===== src/rtl/mem_arbiter.sv =====
// Two-requester (fetch/data) arbiter onto a single RAM port, data-priority with a fetch
// starvation guard. Define MEM_ARB_STATS_EN to build the stall-statistics counters.
module mem_arbiter (
    input  logic        CLK,
    input  logic        RST,
    input  logic        iREN,
    input  logic [31:0] iaddr,
    output logic [31:0] iload,
    output logic        ihit,
    input  logic        dREN,
    input  logic        dWEN,
    input  logic [31:0] daddr,
    input  logic [31:0] dstore,
    output logic [31:0] dload,
    output logic        dhit,
    output logic        ramREN,
    output logic        ramWEN,
    output logic [31:0] ramaddr,
    output logic [31:0] ramstore,
    input  logic [31:0] ramload,
    input  logic [1:0]  ramstate,
    output logic        err,
    output logic [31:0] istall_cnt,
    output logic [31:0] dstall_cnt
);

    localparam logic [1:0] StIdle = 2'd0;
    localparam logic [1:0] StIgnt = 2'd1;
    localparam logic [1:0] StDgnt = 2'd2;

    localparam logic [1:0] RamAccess = 2'b10;
    localparam logic [1:0] RamError  = 2'b11;

    localparam logic [2:0] StreakMax = 3'd4;

    logic [1:0] state_q, state_d;
    logic [2:0] streak_q, streak_d;
    logic       dreq;

    assign dreq = dREN | dWEN;

    always_comb begin
        state_d  = state_q;
        streak_d = streak_q;
        ramREN   = 1'b0;
        ramWEN   = 1'b0;
        ramaddr  = 32'd0;
        ramstore = 32'd0;
        ihit     = 1'b0;
        dhit     = 1'b0;
        iload    = 32'd0;
        dload    = 32'd0;
        err      = 1'b0;
        case (state_q)
            StIdle: begin
                if (streak_q == StreakMax && iREN) state_d = StIgnt;
                else if (dreq)                     state_d = StDgnt;
                else if (iREN)                     state_d = StIgnt;
            end
            StIgnt: begin
                ramREN  = iREN;
                ramaddr = iaddr;
                if (!iREN) begin
                    state_d = StIdle;
                end else if (ramstate == RamAccess) begin
                    ihit     = 1'b1;
                    iload    = ramload;
                    state_d  = StIdle;
                    streak_d = 3'd0;
                end else if (ramstate == RamError) begin
                    err     = 1'b1;
                    state_d = StIdle;
                end
            end
            StDgnt: begin
                ramWEN   = dWEN;
                ramREN   = dREN & ~dWEN;
                ramaddr  = daddr;
                ramstore = dstore;
                if (!dreq) begin
                    state_d = StIdle;
                end else if (ramstate == RamAccess) begin
                    dhit    = 1'b1;
                    dload   = ramload;
                    state_d = StIdle;
                    // Saturate so a dropped-then-restored fetch cannot push past the threshold.
                    if (!iREN)                  streak_d = 3'd0;
                    else if (streak_q != StreakMax) streak_d = streak_q + 3'd1;
                end else if (ramstate == RamError) begin
                    err     = 1'b1;
                    state_d = StIdle;
                end
            end
            default: state_d = StIdle;
        endcase
        // An access interrupted by reset must not report completion or error.
        if (RST) begin
            ihit  = 1'b0;
            dhit  = 1'b0;
            iload = 32'd0;
            dload = 32'd0;
            err   = 1'b0;
        end
    end

    always_ff @(posedge CLK) begin
        if (RST) begin
            state_q  <= StIdle;
            streak_q <= 3'd0;
        end else begin
            state_q  <= state_d;
            streak_q <= streak_d;
        end
    end

`ifdef MEM_ARB_STATS_EN
    logic [31:0] istall_q, dstall_q;

    always_ff @(posedge CLK) begin
        if (RST) begin
            istall_q <= 32'd0;
            dstall_q <= 32'd0;
        end else begin
            if (iREN && !ihit) istall_q <= istall_q + 32'd1;
            if (dreq && !dhit) dstall_q <= dstall_q + 32'd1;
        end
    end

    assign istall_cnt = istall_q;
    assign dstall_cnt = dstall_q;
`else
    assign istall_cnt = 32'd0;
    assign dstall_cnt = 32'd0;
`endif

endmodule


===== config.mk =====
export PLATFORM = asap7
export DESIGN_NAME = mem_arbiter
export DESIGN_NICKNAME = d
export VERILOG_FILES = /design/src/rtl/mem_arbiter.sv
export SDC_FILE = /design/constraint.sdc
export NUM_CORES = 1
export LEC_CHECK = 0
export ABC_AREA = 1
export BUFFER_PORTS_ARGS = -buffer_cell BUFx2_ASAP7_75t_R
export CORE_MARGIN = 1
export CORE_UTILIZATION = 25
export CORNER = BC
export CTS_BUF_LIST = BUFx8_ASAP7_75t_R
export DETAILED_ROUTE_END_ITERATION = 7
export PLACE_DENSITY_LB_ADDON = 0.25
export SLEW_MARGIN = 20
export SYNTH_ARGS = -nofsm -noshare
export SYNTH_HDL_FRONTEND = slang
export SYNTH_SLANG_ARGS = --single-unit

===== constraint.sdc =====
# times in ps, capacitances in fF
create_clock -name CLK -period 165 [get_ports CLK]
set_input_delay 24.75 -clock CLK [delete_from_list [all_inputs] [get_ports CLK]]
set_output_delay 24.75 -clock CLK [all_outputs]
set_load 1 [all_outputs]

== Yosys cells after proc, flatten, opt, wreduce, memory -nomap -nowiden ==
Index checks and enable logic that the tools add are counted.
Word-level totals
  output and inout bits: 197
  register bits after elaboration: 5
  logic and storage cells: 61
  bits of input ports: 135
Operators by class
  multiplexer cells: 39
  bitwise operators: 3
  reduce and logical (&&, ||, !) cells: 4
  eq/ne operators: 12
  $add $sub $neg: 1
Operator list (count)
  2-to-1 mux 32 bit: 8
  case mux 32 bit (2 select lines): 1
  2-to-1 mux 3 bit: 6
  2-to-1 mux 2 bit: 7
  2-to-1 mux 1 bit: 13
  != test 2 bit (second input constant): 4
  equality test 2 bit (second input constant): 3
  != test 3 bit (second input constant): 2
  case mux 2 bit (3 select lines): 1
  case mux 3 bit (2 select lines): 1
  AND reduction 6 bit: 1
  != test 4 bit (second input constant): 1
  case mux 1 bit (2 select lines): 2
  adder 3 x 1 -> 3 bit (second input constant): 1
  equality test 3 bit (second input constant): 1
  equality test 2 x 1 -> 1 bit (second input constant): 1
  zero test 2 bit: 1
  nonzero test 2 bit: 1
  bitwise AND 1 bit: 1
  logical AND 1 bit: 1
  inverter 1 bit: 1
  bitwise OR 1 bit: 1

== Depth between registers and ports, before layout ==
Gate-level depths: netlist (run 1).
  depth in word-level cells: 6
  gate-level depth with buffers: 8
  mapped depth without buffers: 7

== Worst setup path before layout (run 1) ==
No wires, ideal clock.
  kind: reg-to-output
  start: register state_q[1]
  end: output iload[10]
  slack: -8.1 ps
  data required time: 140.2 ps
  cell stages (with the launch flop): 7
  data arrival time: 148.3 ps
  buffers on the path: 1
  cell sequence: DFFHQNx1 -> INVx4 -> NOR2x2 -> NAND2x2 -> NOR2x2 -> BUFx3 -> AND2x2
Between the ends
  longest elaborated chain between the ends: 3
RTL lines
  from (decl): RTL line 36  | logic [1:0] state_q, state_d;
  from (signal assigned): RTL line 108  | state_q <= StIdle;
  from (signal assigned): RTL line 111  | state_q <= state_d;
  equality test 2 x 1 -> 1 bit: RTL line 54  | case (state_q)
  2-to-1 mux 32 bit: RTL line 54
  2-to-1 mux 32 bit: RTL line 97  | if (RST) begin
  to (decl): RTL line 8  | output logic [31:0] iload,
No other way between the ends.

== Final worst setup path (run 1) ==
  start: register state_q[0]
  end: output ramaddr[16]
Between the ends
  longest elaborated chain between the ends: 2
  elaborated cells on any way between the ends: 3
  those cells by class: 2 x eq/ne; 1 x mux
RTL lines
  equality test 2 bit or equality test 2 x 1 -> 1 bit (tied branches): RTL line 54
  case mux 32 bit (2 select lines) *: RTL line 54
  to (decl): RTL line 18  | output logic [31:0] ramaddr,
Mark *: on every way between the ends. The rest lies on a longest branch, timed or not.

==> results.md, run 1 <==
* Status: complete, but fails checks
* Failing checks: setup timing
* Die area at 158 µm²
* CP Max Fanout at 17
* Final #Nets at 694
* PortBufs at 267
* Final cell count without fillers at 634
* Max Cap Viol at 0
* Antenna viol nets, final at 0
* Setup TNS at -5087 ps
* CP max stage cell: DFFHQNx2
* Yosys warns at 1
* RSZ-0062 raised after global routing: true
* Total Power at ~0.00045 W
* Main area contributors after synthesis: BUFx2 (21%), AND2x2 (18%), AO22x1 (15%), AND3x1 (11%), DFFHQNx1 (5.2%)
* Tcrit/Tclk final at 128%
* Slew Limit Fails at 0
* Latest clock arrival within the worst-skew pair at 31 ps
* GRT Overall Usage at under 10%
* Drt wl/cell at 1.81 µm
* Cell count after synthesis at around 290
* Crit path largest cell delay at ~50 ps
* Critical Path RT at ~140 ps
* Setup Skew at approximately 0.36 ps
* Die Width at 12.6 µm
* Syn Area/Cell at between 0.09 and 0.1 µm²
* Critical Path, Cell by Cell: INVx3 > NOR2x2 > BUFx3 > BUFx6f > AO22x1 > BUFx2
* Placed insts at between 600 and 700
* Vias in the first global route at around 3500
* Seq/Total Area, Yosys at 5.23%
* Crit path capture type: primary output
* Yosys cell types at 26
* M4 global-route usage at between 6 and 7%
* First-pass GRT wire length at about 1700 µm
* Static leakage at around 37 nW
* PnR worst setup slack at -46.0 ps
* Worst Path Arrival at about 190 ps
* Drt via density at around 5.4
* DRT Pass-1 Iters at 2
* Iteration-0 DRC Markers at 32
* GRT M3 Usage at a little over an eighth
* Post-synth design cell area at between 20 and 30 µm²
* Global routing's busiest layer: M2
* Detail Placement HPWL at ~1000 µm
* Root Buffer: BUFx8
* Synth async-reset ratio at 0%
* Die H at about 13 µm
* Clk sinks at 5
* Global Route M2 Usage at between 10% and 20%
* Antenna Diode Count at 0
* Worst rel slew slack at 77.4%
* Via count at 3452
* Clock-pin slew on the worst setup and hold paths at 7 ps
* Ports at roughly 330
* Pwr dens at 8780 mW/mm²
* Maximum clock rate at around 4700 MHz
* Worst slew pin tran at just over 70 ps
* Flops & latches, synth at 5
* Final hold viol count at 0
* DRC viols at 0
* Initial Util at between 20% and 30%
* Setup-failing EPs final at 136
* CP Class: reg2out
* CTS tree: built
* Largest area contributor in the netlist: BUFx2
* Wire length after detailed routing at 1150 µm
* Min cycle time layout at roughly 210 ps
* Synth Flop Type: DFFHQNx1
* Largest net degree at the start of global routing at 35
* Share of layout cells above drive strength 1 at around 70%
* CORE AREA at about 110 µm²
* Total gr overflow at 0
* Routability cong. at roughly 0.57
* Hold Crit Class: in2reg
* Share of the synthesized area in the top cell type at 20.7%
* CTS H-tree lvls at 1
* CP Launch Type: flop
* Std-Cell Rows at 38
* CTS buffer count at 3
* Longest Clk Path Bufs at 2
* Area delta synth->final at 85.2%
* Peak VDD IR at between 2 and 3 mV
-- cells by family after synthesis --
| logic type | after synthesis | share of synthesized area, % |
|---|---|---|
| AOI/OAI and AO/OA | 47 | 21.2 |
| other | 1 | 0.157 |
| DFF | 5 | 5.23 |
| buffers and inverters | 101 | 27.3 |
| and+or+nand+nor | 131 | 45.5 |
| xor gates and xnor gates | 1 | 0.576 |
-- metal layers --
layer / wire (µm) / vias up
M2: 348 / 1561
M1: - / 1356
M5: 109 / 0
M4: 228 / 141
M7: 0 / -
M3: 460 / 394
M6: 0 / 0
-- repair_timing --
item,CTS,global route
pin swaps,3,16
endpoints found under the setup margin,136,136
hold buffers,0,0
setup buffers,0,2
gates resized for setup,35,39
gates cloned,0,3
-- worst max-delay path: cells and delay by family (launching register included) --
family | cells | cell delay [ps]
flops | 1 | 51
simple gates | 1 | 10
buf+inv | 4 | 69
compound gates | 1 | 20
-- final cells by class --
| cell class | instances | area (µm²) |
|---|---|---|
| fillers | 559 | 56.4 |
| repair buffers | 293 | 24.0 |
| multi-input cells | 179 | 19.8 |
| tie cells | 64 | 2.80 |
| well taps | 76 | 2.22 |
| flip-flops and latches | 5 | 1.49 |
| inverters | 13 | 0.656 |
| clock buffers | 3 | 0.525 |
| clock inverters | 1 | 0.0437 |
-- synth_stat cells, drive strengths merged, types with 4 or more instances --
cell	instances
NAND2	10
INV	13
AO22	32
AND2	67
BUF	88
AOI21	6
NOR2	13
DFFHQN	5
AND3	36
OAI21	6
NAND3	4
-- stage by stage --
stage          utilization (%)  instance area [µm²]  hold slack [ps]  worst slack [ps]
2_1_floorplan                -                 31.2             34.3             -6.22
3_3_place_gp              44.4                 48.0             48.1             -9.46
3_5_place_dp              44.4                 48.0             48.6             -10.2
4_1_cts                   46.1                 49.8             15.5             -42.3
5_1_grt                   47.8                 51.6             16.3             -49.1
6_report                  47.8                 51.6             15.4             -46.0
-- placed cells by master, fill, tap and decap left out, drive strengths merged --
| master | synthesis | layout |
|---|---|---|
| BUF | 88 | 296 |
| AND2 | 67 | 67 |
| TIELO | 1 | 64 |
| AND3 | 36 | 36 |
| AO22 | 32 | 32 |
| INV | 13 | 14 |
| NOR2 | 13 | 13 |
| NAND2 | 10 | 10 |
| OAI21 | 6 | 6 |
| AOI21 | 6 | 6 |
| DFFHQN | 5 | 5 |
| NAND3 | 4 | 4 |
| OR2 | 1 | 1 |
| AO32 | 1 | 1 |
| AO21 | 1 | 1 |
| XNOR2 | 1 | 1 |
| OA21 | 1 | 1 |
-- state kept, by name, summed over array words and instances, names as in the netlist --
name,count
state_q,2
streak_q,3
-- power by group --
part,internal (W),switching (W),total [W]
registers,0.0000488,0.00000319,0.0000520
logic,0.000165,0.000131,0.000296
clock network,0.0000830,0.0000220,0.000105
total,0.000296,0.000157,0.000453
-- final timing paths --
path                            cells past startpoint                  endpoint  slack [ps]                startpoint
worst min register to register                      3  streak_q[1]$_SDFFE_PP0P_          61  streak_q[1]$_SDFFE_PP0P_
worst max register to register                      8  streak_q[2]$_SDFFE_PP0P_          -4   state_q[0]$_SDFFE_PP0P_
worst max-delay path                                6               ramaddr[16]         -46   state_q[0]$_SDFFE_PP0P_
worst min-delay path                                3  streak_q[0]$_SDFFE_PP0P_          15                       RST
Power figures use the tool's default switching activity.
==> inputs of run 2 (changes only) <==
- SKIP_CTS_REPAIR_TIMING: unset -> 1
==> results.md, run 2 (same netlist as run 1, synthesis figures left out) <==
* PnR worst setup slack at -46.9 ps (-0.883 ps)
* CORE AREA at 108 µm² (unchanged)
* Std-Cell Rows at 38 (unchanged)
* Leading cell type in the layout, fill and taps excluded: BUFx2
* Area of the multi-input gates at 19.8 µm² (-0.29%)
* Total Power at 0.000465 W (+2.7%)
* Register Area at 1.49 µm² (unchanged)
* Vias in the first global route at 3433 (-0.69%)
* Via count at 3464 (+0.35%)
* Worst Path Arrival at 187 ps (about the same)
* Worst rel slew slack at 77.9% (+0.54 points)
* Static leakage at 36.2 nW (-2.9%)
* Antenna Diode Count at 0 (unchanged)
* CTS tree: built
* Die H at 12.6 µm (unchanged)
* Critical Path RT at 140 ps (about the same)
* Initial Util at 25.8% (unchanged)
* Placement Setup Slack at -10.2 ps (unchanged)
* Final Cell Area at 50.9 µm² (-1.4%)
* Final hold viol count at 0 (unchanged)
* Post-layout util at 47.1% (-0.69 points)
* R2r setup slk at 0.4 ps (+5 ps)
* Maximum clock rate at 4720 MHz (-0.42%)
* Root Buffer: BUFx8
* GRT Overall Usage at 8.10% (-0.10 points)
* Detail Placement HPWL at 1010 µm (unchanged)
* Worst slew pin tran at 70.7 ps (-1.71 ps)
* Setup-failing EPs final at 133 (-2.2%)
* Hold Crit Class: in2reg
* Status: complete, but fails checks
* Share of layout cells above drive strength 1 at 73.2% (+4.2 points)
* Commonest cells after routing, fill and taps aside: BUFx2 (248), TIELOx1 (64), AND2x2 (48)
* Tcrit/Tclk final at 128% (+0.53 points)
* RSZ-0062 raised after global routing: true
* Ports at 332 (unchanged)
* Hold depth at 3 (unchanged)
* Iteration-0 DRC Markers at 53 (+66%)
* Latest clock arrival within the worst-skew pair at 31 ps (about the same)
* CTS H-tree lvls at 1 (unchanged)
* Total gr overflow at 0 (unchanged)
* Crit path capture type: primary output
* CTS buffer count at 3 (unchanged)
* Drt via density at 5.48 (+0.67%)
* DRC viols at 0 (unchanged)
* Antenna viol nets, final at 0 (unchanged)
* Longest Clk Path Bufs at 2 (unchanged)
* DRT Pass-1 Iters at 2 (unchanged)
* CP Max Fanout at 21 (+4)
* Setup TNS at -5087 ps (+0.640 ps)
* CP Launch Type: flop
* Min cycle time layout at 212 ps (+0.883 ps)
* Clock-pin slew on the worst setup and hold paths at 7 ps (about the same)
* Routability cong. at 0.571 (unchanged)
* Slew Limit Fails at 0 (unchanged)
* Area delta synth->final at 82.6%
* Die Width at 12.6 µm (unchanged)
* Failing checks: setup timing
* R2r worst-path depth at 6 (-2)
* Final #Nets at 692 (-0.29%)
* Fillers at 559 (unchanged)
* Clk sinks at 5 (unchanged)
* First-pass GRT wire length at 1700 µm (-1.1%)
* Drt wl/cell at 1.80 µm (-0.65%)
* Largest Register: streak_q
* Placed inst area at 48.0 µm² (unchanged)
* Largest regs: streak_q: 3 flops, state_q: 2 flops
* Max reg flops at 3 (unchanged)
* Pwr dens at 9150 mW/mm² (+4.2%)
* Largest net degree at the start of global routing at 35 (unchanged)
* Peak VDD IR at 3.02 mV (+2.6%)
* Wire length after detailed routing at 1140 µm (-0.96%)
* Die area at 158 µm² (unchanged)
* PortBufs at 267 (unchanged)
* Max Cap Viol at 0 (unchanged)
* CP Class: reg2out
* Setup Skew at 0.432 ps (+0.0747 ps)
==> run 2: per-stage QoR <==
stage | hold WS (ps) | instances
finish | 15.2 | 632
global route | 16.1 | 632
CTS | 15.5 | 629
detailed placement | 48.6 | 625
global placement | 48.1 | 625
floorplan | 34.3 | 349
==> run 2: where the power goes <==
group | leakage (nW) | switching (W) | total (W) | internal (W)
Clock | 0.473 | 0.0000222 | 0.000105 | 0.0000830
Combinational | 34.8 | 0.000135 | 0.000308 | 0.000173
Sequential | 0.901 | 0.00000311 | 0.0000519 | 0.0000488
==> run 2: final timing paths <==
path,start,to
min,RST,streak_q[0]$_SDFFE_PP0P_
max,state_q[1]$_SDFFE_PP0P_,iload[2]
min reg2reg,streak_q[1]$_SDFFE_PP0P_,streak_q[1]$_SDFFE_PP0P_
max reg2reg,state_q[1]$_SDFFE_PP0P_,streak_q[2]$_SDFFE_PP0P_
==> run 2: layout make-up <==
| type | count | share of cell area (%) |
|---|---|---|
| clock buffers | 3 | 1.03 |
| tie cells | 64 | 5.50 |
| inverters | 13 | 1.29 |
| flip-flops and latches | 5 | 2.92 |
| multi-input cells | 179 | 38.9 |
| clock inverters | 1 | 0.0860 |
| repair buffers | 291 | 45.9 |
| well taps | 76 | 4.36 |
==> run 2: worst max-delay path, cell delays in order (launching register included) <==
cell and delay [ps]:
DFFHQNx2 50, INVx4 10, NOR2x2 9, NAND2x2 14, NOR2x2 13, BUFx12f 18, AND2x2 20, BUFx2 14
==> run 2: per-layer routing <==
layer  up-vias  wire (µm)  GRT usage [%]
M1        1352          -              -
M2        1580        354           15.2
M3         389        450           13.5
M4         143        220           6.85
M5           0        108           5.06
M6           0          0              0
M7           -          0              0
==> inputs of run 3 (changes only) <==
- CTS_BUF_LIST: BUFx8_ASAP7_75t_R -> BUFx16f_ASAP7_75t_R
- GPL_ROUTABILITY_DRIVEN: unset -> 0
==> results.md, run 3 (same netlist as run 1, synthesis figures left out) <==
* CP Launch Type: flop
* Setup Skew at 0.677 ps (+0.245 ps)
* Vias in the first global route at 3433 (unchanged)
* Maximum clock rate at 4830 MHz (+2.3%)
* PnR worst setup slack at -42.1 ps (+4.78 ps)
* Hold Crit Class: in2reg
* Longest Clk Path Bufs at 2 (unchanged)
* Detail Placement HPWL at 1010 µm (unchanged)
* Root Buffer: BUFx16f
* Crit Reg-Reg Startpoint: state_q[1]$_SDFFE_PP0P_
* Fillers at 559 (unchanged)
* Pwr dens at 10900 mW/mm² (+20%)
* CP Max Fanout at 21 (unchanged)
* Drt wl/cell at 1.79 µm (-0.44%)
* Placed insts at 625 (unchanged)
* Peak VDD IR at 4.00 mV (+33%)
* Largest regs: streak_q: 3 flops, state_q: 2 flops
* Failing checks: setup timing
* Worst rel slew slack at 77.9% (about the same)
* Final #Nets at 692 (unchanged)
* Largest Register: streak_q
* Drt via density at 5.46 (-0.43%)
* CP Class: reg2out
* PortBufs at 267 (unchanged)
* FF-to-FF End: streak_q[2]$_SDFFE_PP0P_
* Clock-pin slew on the worst setup and hold paths at 5 ps (-2 ps)
* R2r setup slk at -0.1 ps (about the same)
* Total gr overflow at 0 (unchanged)
* Tcrit/Tclk final at 126% (-2.9 points)
* Die Width at 12.6 µm (unchanged)
* CTS buffer count at 3 (unchanged)
* Max reg flops at 3 (unchanged)
* Iteration-0 DRC Markers at 54 (+1.9%)
* Final cell count without fillers at 632 (unchanged)
* CTS tree: built
* R2r worst-path depth at 6 (unchanged)
* Static leakage at 36.7 nW (+1.4%)
* Die H at 12.6 µm (unchanged)
* Share of layout cells above drive strength 1 at 73.2% (unchanged)
* Crit path capture type: primary output
* Max Cap Viol at 0 (unchanged)
* Slew Limit Fails at 0 (unchanged)
* Min cycle time layout at 207 ps (-4.78 ps)
* Worst Path Arrival at 182 ps (-5 ps)
* Largest net degree at the start of global routing at 35 (unchanged)
* Wire length after detailed routing at 1130 µm (-0.44%)
* Std-Cell Rows at 38 (unchanged)
* RSZ-0062 raised after global routing: true
* First-pass GRT wire length at 1700 µm (+0.29%)
* Post-layout util at 47.5% (+0.40 points)
* Commonest cells after routing, fill and taps aside: BUFx2 (248), TIELOx1 (64), AND2x2 (48)
* Latest clock arrival within the worst-skew pair at 27 ps (-4 ps)
* GRT Overall Usage at 8.17% (+0.061 points)
* CORE AREA at 108 µm² (unchanged)
* Die area at 158 µm² (unchanged)
* Worst slew pin tran at 70.7 ps (+0.0201 ps)
* Initial Util at 25.8% (unchanged)
* Critical Path RT at 140 ps (about the same)
* CTS H-tree lvls at 1 (unchanged)
* Status: complete, but fails checks
* DRT Pass-1 Iters at 2 (unchanged)
* Via count at 3449 (-0.43%)
* M4 wire len at 221 µm (+0.45%)
* Ports at 332 (unchanged)
* M3 WL at 448 µm (-0.44%)
* Leading cell type in the layout, fill and taps excluded: BUFx2
* Area delta synth->final at 84.1%
* Setup-failing EPs final at 134 (+0.75%)
* Hold Path Sink: streak_q[0]$_SDFFE_PP0P_
* Antenna viol nets, final at 0 (unchanged)
* Hold Crit Start: RST
* Clk sinks at 5 (unchanged)
* Antenna Diode Count at 0 (unchanged)
* DRC viols at 0 (unchanged)
* Placement Setup Slack at -10.2 ps (unchanged)
* Final hold viol count at 0 (unchanged)
* M2 wire length at 351 µm (-0.85%)
* Hold depth at 3 (unchanged)
run 3: changes by cell type in the layout (fill, tap and decap cells not counted):
cell / change
BUFx16f: +3
BUFx8: -3
run 3: cell type report:
type                       count  area (µm²)  share of cell area, %
multi-input combinational    179        19.8                   38.6
tie                           64        2.80                   5.46
clock buffer                   3       0.962                   1.88
inverter                      13       0.656                   1.28
timing repair buffer         291        23.4                   45.5
sequential                     5        1.49                   2.90
clock inverter                 1      0.0437                 0.0853
tap                           76        2.22                   4.32
run 3: how the worst max path moves through the flow:
| stage | end | depth (start not counted) | startpoint |
|---|---|---|---|
| 2_1_floorplan | iload[10] | 6 | state_q[1]$_SDFFE_PP0P_ |
| 3_3_place_gp | dload[0] | 7 | state_q[0]$_SDFFE_PP0P_ |
| 3_5_place_dp | dload[0] | 7 | state_q[0]$_SDFFE_PP0P_ |
| 4_1_cts | err | 6 | state_q[1]$_SDFFE_PP0P_ |
| 5_1_grt | iload[2] | 7 | state_q[1]$_SDFFE_PP0P_ |
| 6_report | iload[2] | 7 | state_q[1]$_SDFFE_PP0P_ |
run 3: worst max-delay path, stage by stage (launching register included):
cell and delay, ps:
DFFHQNx2 50, INVx4 10, NOR2x2 9, NAND2x2 14, NOR2x2 13, BUFx12f 18, AND2x2 20, BUFx2 14
run 3: power breakdown:
| part | switching (W) | internal, W | total, W |
|---|---|---|---|
| registers | 0.00000310 | 0.0000491 | 0.0000522 |
| logic | 0.000134 | 0.000173 | 0.000308 |
| clock network | 0.0000348 | 0.000166 | 0.000201 |
| total | 0.000172 | 0.000389 | 0.000561 |
run 3: through the flow:
stage          hold WS, ps  TNS [ps]  power [W]  instance area [µm²]
2_1_floorplan         34.3      -166   0.000220                 31.2
3_3_place_gp          48.1      -611   0.000336                 48.0
3_5_place_dp          48.6      -764   0.000337                 48.0
4_1_cts               19.7     -4557   0.000540                 49.0
5_1_grt               20.4     -5167   0.000582                 51.3
6_report              19.7     -4480   0.000561                 51.3
run 3: per-layer routing:
layer / GRT usage [%] / share of wire [%] / up-vias
M1: - / - / 1352
M2: 15.2 / 31 / 1555
M3: 13.5 / 40 / 396
M4: 6.93 / 20 / 146
M5: 5.29 / 9.7 / 0
M6: 0 / 0 / 0
M7: 0 / 0 / -
